### src/rtl/seq_split_multiplier.sv
// Sequential split multiplier: forms the four partial products of the high/low
// operand halves one per cycle on a single shared multiplier and accumulates them.
module seq_split_multiplier #(
    parameter int WIDTH = 16,
    parameter int SPLIT = 6
) (
    input  logic                 clk,
    input  logic                 rst,
    input  logic                 in_valid,
    output logic                 in_ready,
    input  logic [WIDTH-1:0]     A,
    input  logic [WIDTH-1:0]     B,
    input  logic                 approx,
    output logic                 out_valid,
    input  logic                 out_ready,
    output logic [2*WIDTH-1:0]   P,
    output logic                 busy
);

    localparam int HW = WIDTH - SPLIT;
    localparam int MW = (HW > SPLIT) ? HW : SPLIT;
    localparam int PW = 2 * WIDTH;

    typedef enum logic [2:0] {
        IDLE = 3'd0,
        HH   = 3'd1,
        HL   = 3'd2,
        LH   = 3'd3,
        LL   = 3'd4,
        DONE = 3'd5
    } state_t;

    state_t            state_r;
    state_t            state_next_s;
    logic [WIDTH-1:0]  a_r;
    logic [WIDTH-1:0]  b_r;
    logic              approx_r;
    logic [PW-1:0]     acc_r;
    logic [PW-1:0]     p_r;
    logic [MW-1:0]     mul_a_s;
    logic [MW-1:0]     mul_b_s;
    logic [2*MW-1:0]   prod_s;
    logic [PW-1:0]     prod_ext_s;
    logic [PW-1:0]     term_s;
    logic [PW-1:0]     acc_next_s;
    logic              accept_s;

    // Status outputs decoded from state; in_ready stays low while reset is held.
    always_comb begin
        in_ready  = (state_r == IDLE) && !rst;
        busy      = (state_r != IDLE);
        out_valid = (state_r == DONE);
        P         = p_r;
        accept_s  = in_valid && in_ready;
    end

    // Route the operand halves of the current phase into the shared multiplier.
    always_comb begin
        mul_a_s = {MW{1'b0}};
        mul_b_s = {MW{1'b0}};
        case (state_r)
            HH: begin
                mul_a_s[HW-1:0] = a_r[WIDTH-1:SPLIT];
                mul_b_s[HW-1:0] = b_r[WIDTH-1:SPLIT];
            end
            HL: begin
                mul_a_s[HW-1:0]    = a_r[WIDTH-1:SPLIT];
                mul_b_s[SPLIT-1:0] = b_r[SPLIT-1:0];
            end
            LH: begin
                mul_a_s[SPLIT-1:0] = a_r[SPLIT-1:0];
                mul_b_s[HW-1:0]    = b_r[WIDTH-1:SPLIT];
            end
            LL: begin
                mul_a_s[SPLIT-1:0] = a_r[SPLIT-1:0];
                mul_b_s[SPLIT-1:0] = b_r[SPLIT-1:0];
            end
            default: begin
                mul_a_s = {MW{1'b0}};
                mul_b_s = {MW{1'b0}};
            end
        endcase
    end

    assign prod_s = {{MW{1'b0}}, mul_a_s} * {{MW{1'b0}}, mul_b_s};

    // Align the partial product to its weight and add it to the running sum.
    always_comb begin
        prod_ext_s             = {PW{1'b0}};
        prod_ext_s[2*MW-1:0]   = prod_s;
        case (state_r)
            HH:      term_s = prod_ext_s << (2 * SPLIT);
            HL:      term_s = prod_ext_s << SPLIT;
            LH:      term_s = prod_ext_s << SPLIT;
            LL:      term_s = prod_ext_s;
            default: term_s = {PW{1'b0}};
        endcase
        acc_next_s = acc_r + term_s;
    end

    // Next-state logic; approximate mode skips the low x low phase.
    always_comb begin
        state_next_s = state_r;
        case (state_r)
            IDLE: begin
                if (accept_s) state_next_s = HH;
                else          state_next_s = IDLE;
            end
            HH: state_next_s = HL;
            HL: state_next_s = LH;
            LH: begin
                if (approx_r) state_next_s = DONE;
                else          state_next_s = LL;
            end
            LL: state_next_s = DONE;
            DONE: begin
                if (out_ready) state_next_s = IDLE;
                else           state_next_s = DONE;
            end
            default: state_next_s = IDLE;
        endcase
    end

    // State register.
    always_ff @(posedge clk or posedge rst) begin
        if (rst) begin
            state_r <= IDLE;
        end else begin
            state_r <= state_next_s;
        end
    end

    // Operand capture, accumulation, and result latch on the way into DONE.
    always_ff @(posedge clk or posedge rst) begin
        if (rst) begin
            a_r      <= {WIDTH{1'b0}};
            b_r      <= {WIDTH{1'b0}};
            approx_r <= 1'b0;
            acc_r    <= {PW{1'b0}};
            p_r      <= {PW{1'b0}};
        end else begin
            if (accept_s) begin
                a_r      <= A;
                b_r      <= B;
                approx_r <= approx;
                acc_r    <= {PW{1'b0}};
            end else begin
                case (state_r)
                    HH, HL, LH, LL: acc_r <= acc_next_s;
                    default:        acc_r <= acc_r;
                endcase
            end
            if ((state_next_s == DONE) && (state_r != DONE)) begin
                p_r <= acc_next_s;
            end else begin
                p_r <= p_r;
            end
        end
    end

endmodule

### config.mk
export PLATFORM = ihp-sg13g2
export DESIGN_NAME = seq_split_multiplier
export DESIGN_NICKNAME = d
export VERILOG_FILES = /design/src/rtl/seq_split_multiplier.sv
export SDC_FILE = /design/constraint.sdc
export NUM_CORES = 1
export LEC_CHECK = 0
export CAP_MARGIN = 20
export CELL_PAD_IN_SITES_DETAIL_PLACEMENT = 1
export CELL_PAD_IN_SITES_GLOBAL_PLACEMENT = 1
export CORE_UTILIZATION = 30
export DETAILED_ROUTE_END_ITERATION = 7
export DONT_BUFFER_PORTS = 1
export PLACE_DENSITY = 0.5
export SYNTH_ARGS = -nofsm -noshare
export SYNTH_HDL_FRONTEND = slang
export SYNTH_SLANG_ARGS = --single-unit
### constraint.sdc
create_clock -name clk -period 11.4 [get_ports clk]
set_clock_uncertainty 0.1 [all_clocks]
set_input_delay 0.57 -clock clk [delete_from_list [all_inputs] [get_ports clk]]
set_output_delay 0.57 -clock clk [all_outputs]
set_load 0.005 [all_outputs]
==> results of run 1 <==
routing by layer:
metal,GRT usage [%],vias up,part of all wire [%]
Metal2,17.78,5144,51
Metal5,0,-,0.011
Metal1,-,5614,-
Metal4,0.3311,4,2.8
Metal3,12.43,170,46
registers in the layout (all words and copies together), names as in the netlist:
register  count
state_r       3
b_r          16
a_r          16
P            32
acc_r        32
approx_r      1
critical path, delay by kind of cell, from the launching register on:
family	cells	cell delay (ns)
compound gates	16	2.94
mux	1	0.14
flops	1	0.25
buf+inv	3	0.67
simple gates	10	1.55
xor+xnor	3	0.61
path summary, 6_finish.rpt:
| check | startpoint | cells past startpoint | endpoint |
|---|---|---|---|
| setup reg to reg | state_r[1] | 33 | acc_r[31] |
| setup / recovery | state_r[1] | 33 | acc_r[31] |
| min in group asynchronous | rst | 1 | P[5] |
| hold / removal | P[19] | 2 | P[19] |
| max in group asynchronous | rst | 6 | P[29] |
| hold reg to reg | P[19] | 2 | P[19] |
stage by stage:
| stage | area, um2 | hold slack [ns] |
|---|---|---|
| floorplan | 21710 | 0.1699 |
| global placement | 20250 | 0.1892 |
| detailed placement | 20250 | 0.1950 |
| CTS | 21070 | 0.2041 |
| global route | 21070 | 0.2242 |
| finish | 21070 | 0.1935 |
logic make-up after synthesis:
family | Yosys count
and+or+nand+nor | 657
AOI/OAI and AO/OA | 411
buffers and inverters | 237
xor gates and xnor gates | 210
DFF | 100
muxes | 73
layout by cell type, fill, tap and decap left out, drive strengths merged, types with 49 or more instances in the layout:
master and instances:
o21ai 171, nand2 168, nor2 147, xnor2 146, a21oi 118, buf 112, dfrbpq 100, mux2 73
xor2 64, and2 62, inv 52, nand2b 49
cell type report:
class                           count  area share [%]
Clock buffer                       17           3.557
Clock inverter                     12          0.3101
Inverter                           40           1.034
Multi-Input combinational cell   1351           68.57
Sequential cell                   100           23.26
Timing Repair Buffer               95           3.273
==> metrics.sh, run 1 <==
OUTCOME='complete, but fails checks'
FAILING_CHECKS='max-fanout violations'
CRIT_ARRIVAL_NS=6.50
SYNTH_LARGEST_AREA_CELL='dfrbpq_1'
MAX_CAP_VIOLATIONS=0
FIRST_PASS_ITERS=4
SYN-INSTANCE-COUNT=1688
LARGEST_FAMILY_OF_LOGIC_CELLS_BY_SYNTHESIZED_AREA='simple AND/OR/NAND/NOR gates'
LAYOUT.CELLS.NON_FILLER=1615
SYNTH_XOR_XNOR_AREA_SHARE_PCT=14.04
ROW_CNT=70
FINALHOLDVIOLATIONS=0
GRT_UTIL_ALL_LAYERS_PCT=7.503
CTS_BUFFERS=17
SYN-CELL-AREA_UM2=21710
FRACTION_OF_THE_YOSYS_AREA_TAKEN_BY_SEQUENTIAL_CELLS_PCT=22.57
SYNTH-SIMPLE-AREA-SHARE_PCT=26.74
FINAL_CELL_UTILIZATION_OF_THE_CORE_PCT=29.67
CLK_LATENCY_NS=0.33
YOSYSWARNINGS=1
TIMING.CRITICAL_PATH.FANOUT_MAX=8
DRT-METAL2-WL_MM=26.99
GRT-OVFL-TOTAL=0
WIRE_PER_INST_UM=32.73
SYNTH-COMPOUND-AREA-SHARE_PCT=19.64
FINAL.FILL_COUNT=5322
CLOCK_SINKS=100
CTS-RESIZED-GATES=0
REG2REG_SETUP_SLACK_NS=5.00
METAL4WIRELENGTH_MM=1.503
WORST_SETUP_PATH_END_KIND='flop'
SYNTH_TOP_FLOP_CELL='dfrbpq_1'
HPWL_MM=44.40
WIRE_LENGTH_OF_THE_FIRST_GLOBAL_ROUTING_PASS_MM=80.60
DRV_FANOUT=1
GP_CONGESTION=0.4742
ANT_NETS=0
HP-CLASS='reg2reg'
SYNTH_TOP_AREA_SHARE_PCT=22.57
TIMING_MAX_TRANSITION_VIOLATIONS_FINAL=0
SYNTHESIS.AREA_PER_INSTANCE_UM2=12.86
FIRST_GLOBAL_VIAS=11580
PRE_CTS_WS_NS=4.966
DIE_W_UM=304.0
DETAILROUTE.VIA_COUNT=10930
DIE-AREA_UM2=92430
LARGEST_NET_DEGREE_AT_THE_START_OF_GLOBAL_ROUTING=17
SEQUENTIAL_CELL_AREA_UM2=4899
MOST_NUMEROUS_CELL_TYPES_IN_THE_SYNTHESIZED_NETLIST='o21ai_1, nand2_1, xnor2_1, nor2_1, dfrbpq_1'
PLACE_INST=1586
POST_LAYOUT_WORST_SETUP_MARGIN_NS=4.996
CRITPATHLAUNCHTYPE='flop'
POST_SYNTH_MAIN_AREA_CONTRIBUTORS='dfrbpq_1, xnor2_1, o21ai_1, mux2_1, nand2_1'
LAYOUT_WORST_PATH_CYCLE_SHARE_PCT=56.17
NWELLTAPS=0
SYNTH_MUX_AREA_SHARE_PCT=6.101
YS_FF_LATCH=100
POSTCTSHOLDBUFS=0
CLK_PATH_BUF_DEPTH=2
FINAL_PERIOD_MINUS_WORST_SETUP_SLACK_NS=6.404
SYNTH.DISTINCT_CELLS=36
SYNTHESIS.NETS=1725
START_UTIL_PCT=30.58
ANTENNA_CELLS=0
TRITONCTS='built'
WORSTSETUPPATHTYPE='reg2reg'
BUFFERS_ON_PORTS=0
MULTIINPUTGATEAREA_UM2=14440
SYNTH_MOST_COMMON_CELL='o21ai_1'
CTSHTREEMAXLEVEL=4
SETUP_TOTAL_NEGATIVE_SLACK_NS=0
INITIALDRTVIOLATIONCOUNT=456
CLKSLEWWORSTSETUPHOLDPATHS_NS=0.03
MAX_STAGE_DELAY_NS=0.44
TIMING_WORST_SLEW_PIN_VALUE_NS=0.5703
RSZ0062_AT_GRT='false'
AREAGROWTHSYNTHTOFINISH_PCT=-2.975
POST_CTS.REPAIR.SETUP_BUFFERS=0
IO_PINS=72
MAX_CLOCK_FREQ_MHz=156.2
CLOCKROOTBUFFER='buf_8'
CRITICAL_PATH_CELL_WITH_THE_HIGHEST_STAGE_DELAY='nand4_1'
DRIVE_ABOVE_1_SHARE_PCT=3.963
RELSLEWSLACK_PCT=77.25
ROUTED_VIA_DENSITY=6.769
CORE_AREA_UM2=71000
DRT_WL_TOTAL_MM=52.85
FINALSETUPVIOLATIONS=0
FIN_NETS=1642
WORST_PATH_MOST_REPEATED_CELL='o21ai_1'
METAL3_ROUTED_WL_MM=24.36
GRT_ANTENNA_BEFORE_REPAIR=0
DRC=0
DIE_HEIGHT_UM=304.0
CP.REQUIRED_NS=11.49
Power of run 1 is not shown: default switching activity piles up to over one toggle a cycle in this logic, so the estimate is an artifact.
==> inputs of run 2 (changes only) <==
ABC_AREA = 1   (was not set)
PLACE_DENSITY = 0.51   (was 0.5)
clock period = 6.65 ns   (was 11.4 ns; I/O delays follow)
==> run 2 against run 1 <==
  * Largest cell class unchanged
  * Fmax is 20% higher
  * Via count is 21% lower
  * Die area shrank 19%
  * Non-clock buffer count decreased by 47
  * Final area is 14% lower
  * The flow still finishes with violations (max-fanout violations)
==> metrics.sh, run 2 <==
ROW_CNT=62  # -11%
WORSTREGTOREGCELLS=50  # +52%
SYNTHESIS.NETS=1495  # -13%
FINAL_PERIOD_MINUS_WORST_SETUP_SLACK_NS=5.324  # -1.080 ns
CP_NUM_CELLS=50  # +52%
FRACTION_OF_THE_YOSYS_AREA_TAKEN_BY_SEQUENTIAL_CELLS_PCT=28.50  # +5.9 points
POSTCTSHOLDBUFS=0  # unchanged
FIRST_GLOBAL_VIAS=9458  # -18%
R2R-END='P[30]'
DIE_HEIGHT_UM=274.4  # -9.7%
SYN-CELL-AREA_UM2=17190  # -21%
SYNTH.DISTINCT_CELLS=32  # -11%
HPWL_MM=33.79  # -24%
MAX_CAP_VIOLATIONS=0  # unchanged
WORST_PATH_MOST_REPEATED_CELL='nand2_2'
DRC=0  # unchanged
FIRST_PASS_ITERS=4  # unchanged
CTS_BUFFERS=17  # unchanged
SETUP_TOTAL_NEGATIVE_SLACK_NS=0  # unchanged
CTS-RESIZED-GATES=0  # unchanged
NWELLTAPS=0  # unchanged
SYNTHESIS.AREA_PER_INSTANCE_UM2=11.79  # -8.3%
SYNTH_TOP_FLOP_CELL='dfrbpq_1'
SYNTH_LARGEST_AREA_CELL='dfrbpq_1'
START_UTIL_PCT=30.69  # +0.11 points
WIRE_PER_INST_UM=26.25  # -20%
CLOCKROOTBUFFER='buf_8'
ANTENNA_CELLS=0  # unchanged
CRITICAL_PATH_BUFFER_AND_INVERTER_COUNT=2  # -1
GRT-OVFL-TOTAL=0  # unchanged
MAX_STAGE_DELAY_NS=0.39  # -0.05 ns
CLOCK_SINKS=100  # unchanged
WIRE_LENGTH_OF_THE_FIRST_GLOBAL_ROUTING_PASS_MM=62.40  # -23%
GRT_ANTENNA_BEFORE_REPAIR=0  # unchanged
MAX_CLOCK_FREQ_MHz=187.8  # +20%
YS_FF_LATCH=100  # unchanged
R2R_START='state_r[1]'
TIMING_MAX_TRANSITION_VIOLATIONS_FINAL=0  # unchanged
DIE_W_UM=274.4  # -9.7%
FINAL_CELL_UTILIZATION_OF_THE_CORE_PCT=32.16  # +2.5 points
CLK_LATENCY_NS=0.31  # -0.02 ns
RSZ0062_AT_GRT='false'
OUTCOME='complete, but fails checks'
MOST_COMMON_CELL_AFTER_LAYOUT_FILL_AND_TAPS_ASIDE='nand2_1'
TRITONCTS='built'
TIMING.HOLD.WORST.START='A[3]'
POST_SYNTH_MAIN_AREA_CONTRIBUTORS='dfrbpq_1, nand2_1, nor2_1, nand3_1, xnor2_1'
MOST_NUMEROUS_CELL_TYPES_IN_THE_SYNTHESIZED_NETLIST='nand2_1, nor2_1, inv_1, nand3_1, a21oi_1'
RELSLEWSLACK_PCT=75.99  # -1.3 points
SYNTH_TOP_AREA_SHARE_PCT=28.50  # +5.9 points
CRIT_ARRIVAL_NS=5.41  # -1.09 ns
FINALHOLDVIOLATIONS=0  # unchanged
DRV_FANOUT=1  # unchanged
LAYOUT_COMMON_CELLS='nand2_1, nor2_1, inv_1, nand3_1, a21oi_1'
ANT_NETS=0  # unchanged
LARGEST_NET_DEGREE_AT_THE_START_OF_GLOBAL_ROUTING=17  # unchanged
CLKSLEWWORSTSETUPHOLDPATHS_NS=0.03  # about the same
REG2REG_SETUP_SLACK_NS=1.33  # -3.67 ns
WORST_SETUP_PATH_END_KIND='flop'
LAYOUT_WORST_PATH_CYCLE_SHARE_PCT=80.06  # +24 points
FIN_NETS=1530  # -6.8%
POST_CTS.REPAIR.SETUP_BUFFERS=0  # unchanged
FINAL.FILL_COUNT=4289  # -19%
CORE_AREA_UM2=56020  # -21%
WORSTSETUPPATHTYPE='reg2reg'
DRIVE_ABOVE_1_SHARE_PCT=10.31  # +6.3 points
CLK_PATH_BUF_DEPTH=2  # unchanged
SYNTH_MOST_COMMON_CELL='nand2_1'
CRITICAL_PATH_CELL_WITH_THE_HIGHEST_STAGE_DELAY='a22oi_1'
PATH_DELAY_FAMILY='simple AND/OR/NAND/NOR gates'
PLACE_INST=1474  # -7.1%
DETAILROUTE.VIA_COUNT=8673  # -21%
CP.REQUIRED_NS=6.74  # -4.75 ns
INITIALDRTVIOLATIONCOUNT=265  # -42%
DIE-AREA_UM2=75290  # -19%
ROUTED_VIA_DENSITY=5.770  # -15%
TIMING.HOLD.WORST_PATH_DEPTH=2  # unchanged
SYN-INSTANCE-COUNT=1458  # -14%
CRITPATHLAUNCHTYPE='flop'
BUFFERS_ON_PORTS=0  # unchanged
DRT_WL_TOTAL_MM=39.45  # -25%
TIMING.CRITICAL_PATH.FANOUT_MAX=8  # unchanged
LAYOUT.CELLS.NON_FILLER=1503  # -6.9%
MIN_DELAY_WORST_ENDPOINT='a_r[3]'
HP-CLASS='in2reg'
TIMING_WORST_SLEW_PIN_VALUE_NS=0.6020  # +0.03171 ns
GP_CONGESTION=0.4933  # +4.0%
GRT_UTIL_ALL_LAYERS_PCT=7.029  # -0.47 points
YOSYSWARNINGS=1  # unchanged
AREAGROWTHSYNTHTOFINISH_PCT=4.792
IO_PINS=72  # unchanged
FINALSETUPVIOLATIONS=0  # unchanged
CTSHTREEMAXLEVEL=4  # unchanged
FAILING_CHECKS='max-fanout violations'
-- run 2: cell types whose count changed in the layout (fill, tap and decap cells not counted), sizes merged, moves of 32 or more --
cell   delta
nand2   +203
o21ai   -153
inv     +125
nand3    +79
xnor2    -74
nor2     +71
mux2     -51
buf      -47
a22oi    -43
and2     -39
nor3     -32
-- run 2: worst max-delay path by stage --
stage               startpoint   endpoint  slack [ns]
detailed placement  state_r[1]      P[31]        1.27
CTS                 state_r[1]      P[30]        1.21
global route        state_r[1]      P[30]        0.52
global placement    state_r[1]      P[31]        1.32
floorplan           state_r[1]  acc_r[30]        2.62
finish              state_r[1]      P[30]        1.33
-- run 2: layer usage --
metal	up-vias	track usage [%]	routed length, um
Metal5	-	0	0
Metal1	4713	-	-
Metal4	0	0	329
Metal2	3924	16.31	20360
Metal3	36	12.18	18770
-- run 2: kinds of logic after synthesis --
family | count (synthesis) | share of synthesized area [%]
AND/OR/NAND/NOR | 837 | 40.60
buffers and inverters | 197 | 7.430
AO/OA/AOI/OAI | 159 | 9.076
XOR/XNOR | 143 | 12.07
flip-flops | 100 | 28.50
multiplexers | 22 | 2.322
-- run 2: final cells by class --
class | count | area [um2] | area share [%]
clock buffers | 17 | 749.3 | 4.160
clock inverters | 12 | 65.32 | 0.3626
inverters | 165 | 938.0 | 5.207
multi-input cells | 1161 | 11020 | 61.14
flip-flops and latches | 100 | 4899 | 27.19
repair buffers | 48 | 348.4 | 1.934
-- run 2: through the flow --
stage / worst slack, ns / instance area (um2) / hold WS, ns
3_3_place_gp: 1.322 / 17200 / 0.1975
5_1_grt: 0.5175 / 18020 / 0.008845
2_1_floorplan: 2.625 / 17190 / 0.1791
6_report: 1.326 / 18020 / 0.04412
4_1_cts: 1.211 / 18020 / 0.003253
3_5_place_dp: 1.266 / 17200 / 0.2040
-- run 2: worst register-to-register path: cells and delay by family (launching register included) --
kind	cells	stage delay, ns
AO/OA/AOI/OAI	1	0.39
XOR/XNOR	1	0.14
buffers and inverters	2	0.28
flip-flops	1	0.25
AND/OR/NAND/NOR	46	4.06
Power of run 2 is left out for the same reason.
==> inputs of run 3 (changes only) <==
PLACE_DENSITY = 0.53   (was 0.51)
clock period = 4.83 ns   (was 6.65 ns; I/O delays follow)
==> run 3 against run 2 <==
  * Register-to-register slack got worse by 1.2 ns
  * Global-route usage up 0.12 points
  * Non-clock buffer count is 172 higher
  * Critical path type unchanged
  * Wire length increased by 3.8%
  * Worst setup slack worse by 1.2 ns
  * Flip-flop and latch count unchanged
  * The flow still finishes with violations (max-fanout violations)
  * Critical path depth shrank 8
  * Core utilization grew 3.4 points
  * Worst hold slack better by 0.058 ns
==> metrics.sh, run 3 (synthesized netlist as in run 2, its figures left out) <==
GLOBALROUTE.BUSIESTLAYER='Metal2'
DIE_HEIGHT_UM=274.4  # unchanged
FIRST_PASS_ITERS=4  # unchanged
WORST_PATH_MOST_REPEATED_CELL='nand2_2'
WORSTREGTOREGCELLS=42  # -16%
DETAILROUTE.VIA_COUNT=9277  # +7.0%
ROW_CNT=62  # unchanged
MAX_CAP_VIOLATIONS=0  # unchanged
CTS_BUFFERS=17  # unchanged
DRV_FANOUT=1  # unchanged
SEQUENTIAL_CELL_AREA_UM2=4904  # +0.11%
NWELLTAPS=0  # unchanged
CLK_LATENCY_NS=0.31  # about the same
ANT_NETS=0  # unchanged
TIMING_MAX_TRANSITION_VIOLATIONS_FINAL=0  # unchanged
LAYOUT_WORST_PATH_CYCLE_SHARE_PCT=98.09  # +18 points
FINAL.FILL_COUNT=4312  # +0.54%
LARGEST_NET_DEGREE_AT_THE_START_OF_GLOBAL_ROUTING=17  # unchanged
CLOCK_SINKS=100  # unchanged
MOST_COMMON_CELL_AFTER_LAYOUT_FILL_AND_TAPS_ASIDE='nand2_1'
MULTIINPUTGATEAREA_UM2=11190  # +1.6%
GRT_UTIL_ALL_LAYERS_PCT=7.146  # +0.12 points
PLACE_INST=1520  # +3.1%
CLOCKROOTBUFFER='buf_8'
HP-CLASS='in2async'
DRC=0  # unchanged
TRITONCTS='built'
DIE_W_UM=274.4  # unchanged
GRT-OVFL-TOTAL=0  # unchanged
R2R_START='state_r[1]'
LAYOUT_COMMON_CELLS='nand2_1, nor2_1, buf_1, inv_1, nand3_1'
DIE-AREA_UM2=75290  # unchanged
FIRST_GLOBAL_VIAS=9796  # +3.6%
GP_CONGESTION=0.5053  # +2.4%
WIRE_PER_INST_UM=24.44  # -6.9%
LAYOUT.CELLS.NON_FILLER=1675  # +11%
HPWL_MM=33.83  # +0.13%
MAX_STAGE_DELAY_NS=0.22  # -0.17 ns
FINALSETUPVIOLATIONS=0  # unchanged
R2R-END='P[28]'
PLACED_AREA_UM2=17570  # +2.1%
DRT_WL_TOTAL_MM=40.94  # +3.8%
CLK_PATH_BUF_DEPTH=2  # unchanged
ROUTED_VIA_DENSITY=5.539  # -4.0%
CRIT_ARRIVAL_NS=4.82  # -0.59 ns
GRT_ANTENNA_BEFORE_REPAIR=0  # unchanged
DRIVE_ABOVE_1_SHARE_PCT=13.61  # +3.3 points
WORST_SETUP_PATH_END_KIND='flop'
TIMING_WORST_SLEW_PIN_VALUE_NS=0.3261  # -0.2759 ns
FAILING_CHECKS='max-fanout violations'
ANTENNA_CELLS=0  # unchanged
FINAL_PERIOD_MINUS_WORST_SETUP_SLACK_NS=4.738  # -0.5859 ns
WORSTSETUPPATHTYPE='reg2reg'
WIRE_LENGTH_OF_THE_FIRST_GLOBAL_ROUTING_PASS_MM=64.28  # +3.0%
FINAL_CELL_UTILIZATION_OF_THE_CORE_PCT=35.53  # +3.4 points
CTSHTREEMAXLEVEL=4  # unchanged
OUTCOME='complete, but fails checks'
GLOBAL_ROUTE_METAL4_USAGE_PCT=0.01697  # +0.017 points
RSZ0062_AT_GRT='true'
BUFFERS_ON_PORTS=0  # unchanged
AREAGROWTHSYNTHTOFINISH_PCT=15.78
CRITPATHLAUNCHTYPE='flop'
REG2REG_SETUP_SLACK_NS=0.09  # -1.23 ns
CORE_AREA_UM2=56020  # unchanged
FINALHOLDVIOLATIONS=0  # unchanged
START_UTIL_PCT=30.69  # unchanged
GRT_UTIL_METAL3_PCT=12.04  # -0.14 points
IO_PINS=72  # unchanged
INITIALDRTVIOLATIONCOUNT=301  # +14%
RELSLEWSLACK_PCT=86.99  # +11 points
TIMING.CRITICAL_PATH.FANOUT_MAX=6  # -2
MAX_CLOCK_FREQ_MHz=211.1  # +12%
METAL2_USAGE_PCT=17.00  # +0.70 points
CLKSLEWWORSTSETUPHOLDPATHS_NS=0.03  # about the same
STDCELL_AREA_UM2=19900  # +10%
CRITICAL_PATH_CELL_WITH_THE_HIGHEST_STAGE_DELAY='dfrbpq_2'
CP.REQUIRED_NS=4.91  # -1.83 ns
FIN_NETS=1702  # +11%
==> run 3: final cells by class <==
type / instances / area share [%]
sequential: 100 / 24.64
inverter: 165 / 4.758
timing repair buffer: 220 / 10.26
clock buffer: 17 / 3.765
multi-input combinational: 1161 / 56.24
clock inverter: 12 / 0.3282
==> run 3: worst max-delay path by stage <==
| stage | from | endpoint | slack [ns] |
|---|---|---|---|
| 3_3_place_gp | state_r[0] | P[30] | -0.05 |
| 5_1_grt | state_r[1] | P[28] | -0.37 |
| 4_1_cts | state_r[0] | P[30] | 0.008 |
| 2_1_floorplan | state_r[1] | acc_r[30] | 0.80 |
| 6_report | state_r[1] | P[28] | 0.09 |
| 3_5_place_dp | state_r[0] | P[30] | -0.14 |
==> run 3: through the flow <==
stage	setup slack, ns	hold slack (ns)	TNS [ns]
global placement	-0.04786	0.2101	-0.07733
CTS	0.007900	0.06817	0
finish	0.09214	0.1023	0
global route	-0.3702	0.1002	-3.245
floorplan	0.8046	0.1791	0
detailed placement	-0.1364	0.2111	-0.4757
==> run 3: timing repair <==
item                       in CTS  in global routing
cloned                          0                  0
hold endpoints to repair       34                  0
gates resized for setup         2                 55
setup buffers                  17                 76
setup endpoints to repair       8                 22
pin swaps                      12                 64
hold buffers                   34                  0
==> run 3: worst max-delay path: cells and delay by family, from the launching register on <==
family | cells | cell delay, ns
simple gates | 20 | 1.55
buf+inv | 7 | 0.71
flops | 1 | 0.22
compound gates | 6 | 0.66
xor+xnor | 9 | 1.40
==> run 3: routing by layer <==
metal   routed length (um)  part of all wire [%]
Metal5                  28                 0.068
Metal4                 210                  0.51
Metal3               18590                    45
Metal2               22110                    54
Power of run 3 is left out for the same reason.
